## config.mk

```make
export PLATFORM = asap7
export DESIGN_NAME = mac_input_skewer
export DESIGN_NICKNAME = d
export VERILOG_FILES = /design/src/rtl/mac_input_skewer.sv
export SDC_FILE = /design/constraint.sdc
export NUM_CORES = 1
export LEC_CHECK = 0
export BUFFER_PORTS_ARGS = -buffer_cell BUFx2_ASAP7_75t_R
export CAP_MARGIN = 30
export CORE_UTILIZATION = 40
export CORNER = TC
export CTS_CLUSTER_SIZE = 20
export DETAILED_ROUTE_END_ITERATION = 6
export HOLD_SLACK_MARGIN = 5.0
export SLEW_MARGIN = 20
export SYNTH_ARGS = -nofsm -noshare
export SYNTH_HDL_FRONTEND = slang
export SYNTH_SLANG_ARGS = --single-unit
```

## constraint.sdc

```tcl
# times in ps, capacitances in fF
create_clock -name clk -period 230 [get_ports clk]
set_clock_uncertainty 5 [all_clocks]
set_input_delay 34.5 -clock clk [delete_from_list [all_inputs] [get_ports clk]]
set_output_delay 34.5 -clock clk [all_outputs]
set_load 1 [all_outputs]
```

## src/rtl/mac_input_skewer.sv

```systemverilog
// mac_input_skewer: input feeder for the systolic MAC array.
// Accepts one row of ARR_SIZE operands per beat and delays lane i by i
// cycles so the array receives a diagonal wavefront on its horizontal
// input. After the last beat of a burst the skew pipeline is drained with
// zero bubbles and done pulses when the top lane of that beat is on out_data.
module mac_input_skewer #(
    parameter int ARR_SIZE      = 4,
    parameter int HORIZONTAL_BW = 16
) (
    input  logic                              clk,
    input  logic                              rst,
    input  logic                              in_valid,
    output logic                              in_ready,
    input  logic                              in_last,
    input  logic [HORIZONTAL_BW*ARR_SIZE-1:0] in_data,
    output logic [HORIZONTAL_BW*ARR_SIZE-1:0] out_data,
    output logic [ARR_SIZE-1:0]               out_lane_valid,
    output logic                              out_mode,
    output logic                              busy,
    output logic                              done
);

    // Drain counter only has to reach ARR_SIZE-2; keep it at least one bit wide.
    localparam int CW = (ARR_SIZE > 2) ? $clog2(ARR_SIZE - 1) : 1;
    localparam logic [CW-1:0] DRAIN_LAST = CW'((ARR_SIZE > 1) ? ARR_SIZE - 2 : 0);

    typedef enum logic [1:0] {
        IDLE,
        STREAM,
        DRAIN
    } state_t;

    state_t          state_q, state_d;
    logic [CW-1:0]   drain_cnt_q, drain_cnt_d;
    logic            done_q, done_d;
    logic            accept;
    logic [ARR_SIZE-1:0] lane_busy;

    // Ready depends on state alone so it never loops back through in_valid.
    assign in_ready = (state_q != DRAIN);
    assign accept   = in_valid && in_ready;

    // Next-state, drain counter and done pulse for the burst controller.
    always_comb begin
        state_d     = state_q;
        drain_cnt_d = drain_cnt_q;
        done_d      = 1'b0;
        unique case (state_q)
            IDLE, STREAM: begin
                if (accept) begin
                    if (in_last) begin
                        if (ARR_SIZE == 1) begin
                            state_d = IDLE;
                            done_d  = 1'b1;
                        end else begin
                            state_d     = DRAIN;
                            drain_cnt_d = '0;
                        end
                    end else begin
                        state_d = STREAM;
                    end
                end
            end
            DRAIN: begin
                if (drain_cnt_q == DRAIN_LAST) begin
                    state_d     = IDLE;
                    drain_cnt_d = '0;
                    done_d      = 1'b1;
                end else begin
                    drain_cnt_d = drain_cnt_q + CW'(1);
                end
            end
            default: begin
                state_d     = IDLE;
                drain_cnt_d = '0;
            end
        endcase
    end

    // Controller registers; reset discards any burst in progress.
    always_ff @(posedge clk or negedge rst) begin
        if (!rst) begin
            state_q     <= IDLE;
            drain_cnt_q <= '0;
            done_q      <= 1'b0;
        end else begin
            state_q     <= state_d;
            drain_cnt_q <= drain_cnt_d;
            done_q      <= done_d;
        end
    end

    assign done = done_q;

    // One delay line per lane: lane i is a chain of i+1 data/tag registers.
    for (genvar i = 0; i < ARR_SIZE; i++) begin : g_lane
        logic [HORIZONTAL_BW-1:0] data_q [i+1];
        logic [HORIZONTAL_BW-1:0] data_d [i+1];
        logic [i:0]               tag_q;
        logic [i:0]               tag_d;

        // Head takes the accepted operand or a zero bubble; the rest shift.
        always_comb begin
            data_d[0] = accept ? in_data[i*HORIZONTAL_BW +: HORIZONTAL_BW] : '0;
            tag_d[0]  = accept;
            for (int j = 1; j <= i; j++) begin
                data_d[j] = data_q[j-1];
                tag_d[j]  = tag_q[j-1];
            end
        end

        // Delay-line registers for this lane.
        always_ff @(posedge clk or negedge rst) begin
            if (!rst) begin
                for (int j = 0; j <= i; j++) begin
                    data_q[j] <= '0;
                end
                tag_q <= '0;
            end else begin
                data_q <= data_d;
                tag_q  <= tag_d;
            end
        end

        assign out_data[i*HORIZONTAL_BW +: HORIZONTAL_BW] = tag_q[i] ? data_q[i] : '0;
        assign out_lane_valid[i] = tag_q[i];
        assign lane_busy[i]      = |tag_q;
    end

    assign out_mode = |out_lane_valid;
    assign busy     = (state_q != IDLE) || (|lane_busy);

endmodule

```

==> flow_summary.json, run 1 <==
{
  "antenna_left": 0,
  "reg2reg_depth": 8,
  "highest-signal-layer": "M5",
  "synthXorXnorAreaFrac_pct": 0,
  "ys_ff_latch": 169,
  "finalSetupViolations": 88,
  "portBuffers": 139,
  "violations": "setup timing",
  "dr.pass1.iters": 3,
  "reg2reg_to": "g_lane[2].data_d[16]$_DFF_PN0_",
  "wl_m2_um": 544,
  "internal-power_uw": 1611,
  "yosys-top-cells-count": "DFFASRHQNx1 (169), INVx1 (105), NOR2x1 (65)",
  "die_h_um": 16.73,
  "ys.flop_type": "DFFASRHQNx1",
  "grt_pass1_wl_um": 2493,
  "path_max_fanout": 2,
  "htreeDepth": 4,
  "grt_max_degree": 40,
  "yosysWarnings": 1,
  "tightestPinTransition_ps": 126.3,
  "layoutNonFillerInstCount": 1117,
  "end_kind": "output pin",
  "yosys.area.top_type": "DFFASRHQNx1",
  "placed_area_um2": 106.8,
  "reg2reg_slack_ps": -17,
  "num_rows": 54,
  "die-area_um2": 279.7,
  "swShare_pct": 30.84,
  "synth_compound_area_share_pct": 0.7900,
  "drt_iter0_drc": 120,
  "diodes": 0,
  "initial_utilization_pct": 40.50,
  "period_minus_slack_ps": 288.7,
  "holdWs_ps": 10.30,
  "holdCritPathClass": "primary input to register",
  "cts_made_buffers": 17,
  "slew_violations": 0,
  "avgViaCountPerCell": 5.035,
  "num_vias": 5624,
  "hold_path.startpoint": "in_last",
  "syn_area_um2": 86.74,
  "cp.arrival_ps": 249,
  "maxSlewHeadroom_pct": 60.52,
  "clockRootBuffer": "BUFx4",
  "sequentialPowerShare_pct": 38.2,
  "syn_to_final_growth_pct": 57.89,
  "place.detailed.hpwl_um": 964.4,
  "yosysTopAreaCellShare_pct": 73.86,
  "worstSetupPathType": "register to output pin",
  "syn_area_per_cell_um2": 0.1994,
  "post-route-drc-count": 0,
  "synthArstFlopShare_pct": 100.0,
  "synth_cells": 435,
  "synth_area_leaders": "DFFASRHQNx1 (74%), AND2x4 (8.4%), NOR2x1 (6.6%), INVx1 (5.3%), BUFx12f (1.8%)",
  "wl_m4_um": 191,
  "yosysSeqAreaShare_pct": 73.86,
  "wire_per_inst_um": 1.551,
  "power.density_nw_per_um2": 17010,
  "pre_cts_ws_ps": 30.87,
  "rsz0062_at_grt": "yes",
  "critPathLaunchType": "register",
  "overflow": 0,
  "max_freq_mhz": 3464,
  "min_period_over_period_pct": 125.5,
  "status": "finished with violations",
  "tritoncts": "built",
  "max_cap_violations": 0,
  "yosysMostFrequentCell": "DFFASRHQNx1",
  "io_pins": 140,
  "whs_endpoint": "drain_cnt_q[0]$_DFFE_PN0P_",
  "drive_gt1_share_pct": 53.22,
  "power.share.clock_pct": 30.2,
  "synth.distinct_cells": 19,
  "power.switching_uw": 718.3,
  "clk_latency_ps": 84,
  "clockBufferDepth": 2,
  "synth_comb_area_leader": "simple AND/OR/NAND/NOR gates",
  "setup_ws_ps": -58.68,
  "power_frac_comb_pct": 31.5,
  "nets": 1064,
  "vdd_drop_max_uv": 5651,
  "dp.cells": 848,
  "synth-simple-area-share_pct": 17.20,
  "die_x_um": 16.73,
  "clkTransAtPathRegs_ps": 16,
  "r2r_start": "state_q[0]$_DFFE_PN0P_",
  "drt-total-wl_um": 1733,
  "required_ps": 191,
  "hold_depth": 5,
  "synth_adder_area_share_pct": 0,
  "leakage_uw": 0.1005,
  "coreArea_um2": 214.2,
  "gp_congestion": 0.5386,
  "cts_sinks": 169,
  "fillers": 908,
  "wl_m3_um": 931,
  "final-hold-violation-count": 0,
  "grt_usage_pct": 6.961,
  "fin_area_um2": 137.0,
  "first_global_vias": 5505
}
worst max path at each step:
| stage | from | endpoint | slack (ps) | cells past startpoint |
|---|---|---|---|---|
| 6_report | g_lane[3].tag_q[3]$_DFF_PN0_ | busy | -59 | 4 |
| 4_1_cts | g_lane[3].tag_q[3]$_DFF_PN0_ | busy | -61 | 4 |
| 3_5_place_dp | g_lane[3].tag_q[3]$_DFF_PN0_ | busy | 31 | 4 |
| 2_1_floorplan | g_lane[3].tag_q[0]$_DFF_PN0_ | out_lane_valid[0] | 32 | 4 |
| 3_3_place_gp | g_lane[3].tag_q[3]$_DFF_PN0_ | busy | 29 | 4 |
| 5_1_grt | g_lane[3].tag_q[3]$_DFF_PN0_ | busy | -72 | 4 |
cell type report:
type	count	area, µm²	share of cell area, %
Inverter	106	4.811	3.513
Sequential cell	169	64.06	46.78
Tie cell	169	7.392	5.398
Clock inverter	11	1.094	0.7985
Multi-Input combinational cell	143	18.11	13.22
Clock buffer	21	3.864	2.821
Tap cell	108	3.149	2.300
Timing Repair Buffer	390	34.47	25.17
power groups by stage:
stage                     clock network (µW)  logic (µW)  registers, µW
after floorplan                            0         318            892
after global placement                     0         403            893
after detailed placement                   0         408            895
after CTS                                711         575            884
after global routing                     739         768            898
final                                    704         735            891
flip-flops by register name, summed over array words and instances (netlist names):
register / flops
g_lane.data_d: 96
state_q: 2
drain_cnt_q: 2
g_lane.data_q: 64
g_lane.tag_q: 4
done: 1
cells in the final DEF, fill, tap and decap left out, drive strengths merged, types with 2 or more instances in the layout:
cell / instances
TIEHI: 169
AND2: 66
AND3: 3
NOR2: 65
BUF: 411
DFFASRHQN: 169
INV: 117
NAND2: 2
cell families (layout without fill, tap and decap cells):
group	after synthesis	count (layout)
AO/OA/AOI/OAI	6	6
buffers and inverters	122	528
flip-flops	169	169
other	1	169
AND/OR/NAND/NOR	137	137
layer usage:
metal	up-vias	track usage (%)
M1	2161	-
M2	3021	13.38
M3	368	14.64
M4	74	3.727
M5	0	2.459
M6	0	0
M7	-	0
per-stage QoR:
step                power (µW)  utilization [%]  TNS, ps
floorplan                 1210                -        0
global placement          1296            49.86        0
detailed placement        1304            49.86        0
CTS                       2170            60.08    -2996
global route              2405            63.95    -4001
finish                    2329            63.95    -3043
critical path, cell delays in order, from the launching register on:
cell	delay [ps]
DFFASRHQNx1	68
AND4x1	40
AND3x1	27
INVx1	11
BUFx3	19
what timing repair did:
item,CTS,global route
hold buffers,181,39
pin swaps,10,13
hold endpoints to repair,133,40
gates cloned,5,9
resized for setup,105,98
setup endpoints to repair,71,110
setup buffers,8,13
(Power assumes the default switching activity.)
==> run 2: changes to the inputs <==
- SETUP_SLACK_MARGIN: unset -> 15.0
- clock period: 230 -> 284 ps (I/O delays scaled with it)
==> flow_summary.json, run 2 (same netlist as run 1, synthesis figures left out) <==
{
  "max_cap_violations": 0,
  "power.density_nw_per_um2": 13520,
  "wl_m4_um": 170,
  "required_ps": 236,
  "power_frac_comb_pct": 28.4,
  "avgViaCountPerCell": 4.982,
  "clkTransAtPathRegs_ps": 15,
  "overflow": 0,
  "syn_to_final_growth_pct": 53.35,
  "final_util_pct": 62.11,
  "grt_max_degree": 46,
  "sequentialPowerShare_pct": 40.4,
  "crit_path_top_delay_cell": "DFFASRHQNx1",
  "violations": "setup timing",
  "place.detailed.hpwl_um": 959.8,
  "cts_made_buffers": 17,
  "diodes": 0,
  "final_cell_mix": "BUFx2 (275), DFFASRHQNx1 (169), TIEHIx1 (169)",
  "first_global_vias": 5408,
  "finalSetupViolations": 24,
  "reg2reg_to": "g_lane[3].data_d[47]$_DFF_PN0_",
  "die_x_um": 16.73,
  "wl_m2_um": 517,
  "num_rows": 54,
  "power_uw": 1799,
  "clockRootBuffer": "BUFx4",
  "cpPeakStageDelay_ps": 67,
  "largest_reg_flops": 96,
  "cp.arrival_ps": 250,
  "die_h_um": 16.73,
  "swShare_pct": 30.07,
  "maxSlewHeadroom_pct": 51.35,
  "setup_ws_ps": -13.60,
  "layout_commonest_cell": "BUFx2",
  "reg2reg_slack_ps": 29,
  "drt_iter0_drc": 92,
  "wl_m3_um": 805,
  "rsz0062_at_grt": "yes",
  "nets": 1040,
  "num_vias": 5425,
  "vdd_drop_max_uv": 4323,
  "cts_sinks": 169,
  "whs_endpoint": "g_lane[3].data_d[32]$_DFF_PN0_",
  "status": "finished with violations",
  "critPathTopFamily": "simple AND/OR/NAND/NOR gates",
  "slew_violations": 0,
  "gp_congestion": 0.5339,
  "post-route-drc-count": 0,
  "power.switching_uw": 540.9,
  "hold_depth": 4,
  "antenna_left": 0,
  "tritoncts": "built",
  "tightestPinTransition_ps": 155.7,
  "reg2reg_depth": 6,
  "die-area_um2": 279.7,
  "layoutNonFillerInstCount": 1089,
  "drt-total-wl_um": 1539,
  "portBuffers": 139,
  "clockBufferDepth": 2,
  "critPathBufInv": 2,
  "wire_per_inst_um": 1.413,
  "r2r_start": "state_q[1]$_DFFE_PN0P_",
  "grt_usage_pct": 6.840,
  "path_cells": "AND4x1 > AND3x1 > INVx1 > BUFx3",
  "internal-power_uw": 1258,
  "grt_pass1_wl_um": 2453,
  "coreArea_um2": 214.2,
  "leakage_uw": 0.09386,
  "power.share.clock_pct": 31.1,
  "htreeDepth": 4,
  "dp.cells": 847,
  "hold_path.startpoint": "in_data[48]",
  "final-hold-violation-count": 0,
  "min_period_over_period_pct": 104.8,
  "worstSetupPathType": "register to output pin",
  "max_freq_mhz": 3360,
  "io_pins": 140,
  "holdCritPathClass": "primary input to register",
  "clk_latency_ps": 83,
  "dr.pass1.iters": 3,
  "drive_gt1_share_pct": 53.11,
  "end_kind": "output pin",
  "critPathLaunchType": "register",
  "initial_utilization_pct": 40.50,
  "path_max_fanout": 2,
  "holdWs_ps": 9.306,
  "period_minus_slack_ps": 297.6
}
[run 2: power groups by stage]
| stage | logic (µW) | clock network, µW | registers, µW |
|---|---|---|---|
| 6_report | 512 | 560 | 727 |
| 3_3_place_gp | 316 | 0 | 727 |
| 5_1_grt | 537 | 590 | 732 |
| 3_5_place_dp | 321 | 0 | 729 |
| 2_1_floorplan | 257 | 0 | 722 |
| 4_1_cts | 432 | 569 | 725 |
[run 2: through the flow]
step           instance area, µm²  setup slack, ps  setup TNS, ps
6_report                    133.0           -13.60         -98.34
5_1_grt                     133.0           -28.78         -681.4
4_1_cts                     127.7           -15.00         -207.2
3_5_place_dp                106.5            56.62              0
3_3_place_gp                106.5            60.20              0
2_1_floorplan               94.08            77.83              0
[run 2: layer usage]
layer	GRT usage, %	vias to the layer above	share of wire (%)
M1	-	2109	-
M2	13.34	2931	34
M3	14.26	319	52
M4	3.588	66	11
M5	2.459	0	2.9
M6	0	0	0
M7	0	-	0
[run 2: cell type report]
cell class / instances / area (µm²)
fillers: 980 / 81.14
flip-flops and latches: 169 / 64.06
well taps: 108 / 3.149
repair buffers: 366 / 30.15
multi-input cells: 143 / 18.69
clock inverters: 5 / 0.4666
tie cells: 169 / 7.392
clock buffers: 23 / 4.272
inverters: 106 / 4.826
[run 2: worst max-delay path by stage]
stage / start / to / depth (start not counted)
2_1_floorplan: g_lane[3].tag_q[0]$_DFF_PN0_ / out_lane_valid[0] / 4
3_3_place_gp: state_q[0]$_DFFE_PN0P_ / g_lane[1].data_d[15]$_DFF_PN0_ / 4
5_1_grt: g_lane[3].tag_q[3]$_DFF_PN0_ / busy / 4
6_report: g_lane[3].tag_q[3]$_DFF_PN0_ / busy / 4
3_5_place_dp: state_q[0]$_DFFE_PN0P_ / g_lane[3].data_d[47]$_DFF_PN0_ / 4
4_1_cts: g_lane[3].tag_q[3]$_DFF_PN0_ / busy / 4
[run 2: timing repair]
action | 4_1_cts | 5_1_grt
pin swaps | 21 | 4
gates cloned | 0 | 6
setup buffers | 3 | 9
resized for setup | 101 | 67
hold buffers | 175 | 21
setup endpoints to repair | 71 | 72
endpoints found under the hold margin | 101 | 21
[run 2: tightest hold or removal path: stages]
cell and delay, ps:
BUFx2 15, BUFx2 17, BUFx2 18, AND2x4 18
==> run 3: changes to the inputs <==
- CORE_UTILIZATION: 40 -> 55
- CTS_CLUSTER_DIAMETER: unset -> 25
- PLACE_DENSITY: unset -> 0.81
==> flow_summary.json, run 3 (same netlist as run 1, synthesis figures left out) <==
{
  "status": "finished with violations",
  "violations": "setup timing",
  "holdWs_ps": 9.601,
  "required_ps": 236,
  "final-hold-violation-count": 0,
  "num_vias": 5624,
  "first_global_vias": 5604,
  "die-area_um2": 211.9,
  "clk_latency_ps": 85,
  "drt_iter0_drc": 90,
  "coreArea_um2": 155.6,
  "cp.arrival_ps": 246,
  "syn_to_final_growth_pct": 51.67,
  "largest_reg_flops": 96,
  "power.density_nw_per_um2": 13500,
  "reg2reg_to": "g_lane[0].data_q[14]$_DFF_PN0_",
  "whs_endpoint": "g_lane[2].data_d[29]$_DFF_PN0_",
  "end_kind": "output pin",
  "hold_depth": 4,
  "initial_utilization_pct": 55.74,
  "wire_per_inst_um": 1.623,
  "final_util_pct": 84.55,
  "path_cells": "AND4x1 > AND3x1 > INVx1 > BUFx3",
  "layout_commonest_cell": "BUFx2",
  "grt_max_degree": 49,
  "drive_gt1_share_pct": 52.04,
  "final_cell_mix": "BUFx2 (281), DFFASRHQNx1 (169), TIEHIx1 (169)",
  "critPathBufInv": 2,
  "num_rows": 46,
  "hold_path.startpoint": "in_data[45]",
  "holdCritPathClass": "primary input to register",
  "fillers": 509,
  "min_period_over_period_pct": 103.5,
  "cts_sinks": 169,
  "placed_area_um2": 106.0,
  "grt_pass1_wl_um": 2618,
  "slew_violations": 0,
  "die_h_um": 14.56,
  "post-route-drc-count": 0,
  "max_cap_violations": 0,
  "clkTransAtPathRegs_ps": 16,
  "grt_usage_pct": 9.980,
  "diodes": 0,
  "nets": 1033,
  "reg2reg_depth": 5,
  "clockBufferDepth": 2,
  "tritoncts": "built",
  "die_x_um": 14.56,
  "dr.pass1.iters": 4,
  "overflow": 0,
  "clockRootBuffer": "BUFx4",
  "place.detailed.hpwl_um": 957.7,
  "period_minus_slack_ps": 294.0,
  "path_max_fanout": 2,
  "rsz0062_at_grt": "yes",
  "critPathLaunchType": "register",
  "htreeDepth": 4,
  "power_uw": 1777,
  "cpPeakStageDelay_ps": 66,
  "pre_cts_ws_ps": 45.83,
  "crit_path_top_delay_cell": "DFFASRHQNx1",
  "tightestPinTransition_ps": 202.2,
  "reg2reg_slack_ps": 21,
  "drt-total-wl_um": 1737,
  "r2r_start": "state_q[1]$_DFFE_PN0P_",
  "gp_congestion": 0.5875,
  "critPathTopFamily": "simple AND/OR/NAND/NOR gates",
  "leakage_uw": 0.09035,
  "fin_area_um2": 131.6,
  "setup_ws_ps": -9.985,
  "io_pins": 140,
  "antenna_left": 0,
  "maxSlewHeadroom_pct": 36.81,
  "finalSetupViolations": 24,
  "cts_made_buffers": 17,
  "avgViaCountPerCell": 5.256,
  "portBuffers": 139,
  "worstSetupPathType": "register to output pin",
  "vdd_drop_max_uv": 5273,
  "max_freq_mhz": 3402
}
## run 3: how the worst max path moves through the flow
stage | endpoint | depth (start not counted) | start
after global routing | busy | 4 | g_lane[3].tag_q[3]$_DFF_PN0_
after floorplan | out_lane_valid[0] | 4 | g_lane[3].tag_q[0]$_DFF_PN0_
after global placement | g_lane[1].data_d[15]$_DFF_PN0_ | 4 | state_q[0]$_DFFE_PN0P_
after CTS | busy | 4 | g_lane[3].tag_q[3]$_DFF_PN0_
final | busy | 4 | g_lane[3].tag_q[3]$_DFF_PN0_
after detailed placement | g_lane[1].data_d[15]$_DFF_PN0_ | 4 | state_q[0]$_DFFE_PN0P_
## run 3: worst reg2reg max path: cells and delay by family, from the launching register on
kind,cells,stage delay [ps]
flip-flops,1,68
buffers and inverters,3,88
AO/OA/AOI/OAI,1,52
AND/OR/NAND/NOR,1,31
## run 3: power by group
group / internal [µW] / leakage [µW] / switching [µW] / total (µW)
sequential: 668 / 0.0266 / 59.4 / 727
clock: 287 / 0.00698 / 285 / 572
combinational: 247 / 0.0568 / 231 / 478
## run 3: per-layer routing
layer / global-route usage (%) / routed length, µm / part of all wire (%)
M6: 0 / 0 / 0
M7: 0 / 0 / 0
M5: 3.876 / 78 / 4.5
M2: 17.13 / 456 / 26
M4: 4.563 / 212 / 12
M3: 23.01 / 989 / 57
## run 3: cell type report
class / instances / area, µm² / share of cell area [%]
flip-flops and latches: 169 / 64.06 / 48.70
repair buffers: 359 / 28.84 / 21.92
multi-input cells: 143 / 18.23 / 13.85
tie cells: 169 / 7.392 / 5.619
inverters: 106 / 4.782 / 3.635
clock buffers: 18 / 3.543 / 2.693
well taps: 92 / 2.683 / 2.039
clock inverters: 14 / 2.027 / 1.541
## run 3: what timing repair did
item	CTS	global route
resized for setup	106	29
gates cloned	2	2
endpoints found under the setup margin	71	75
hold buffers	174	21
setup buffers	4	5
pin swaps	19	10
endpoints found under the hold margin	117	21
## run 3: per-stage QoR
step                setup TNS, ps  cells
floorplan                       0    603
global placement                0    830
detailed placement              0    830
CTS                        -98.38   1042
global route               -407.0   1070
finish                     -38.86   1070
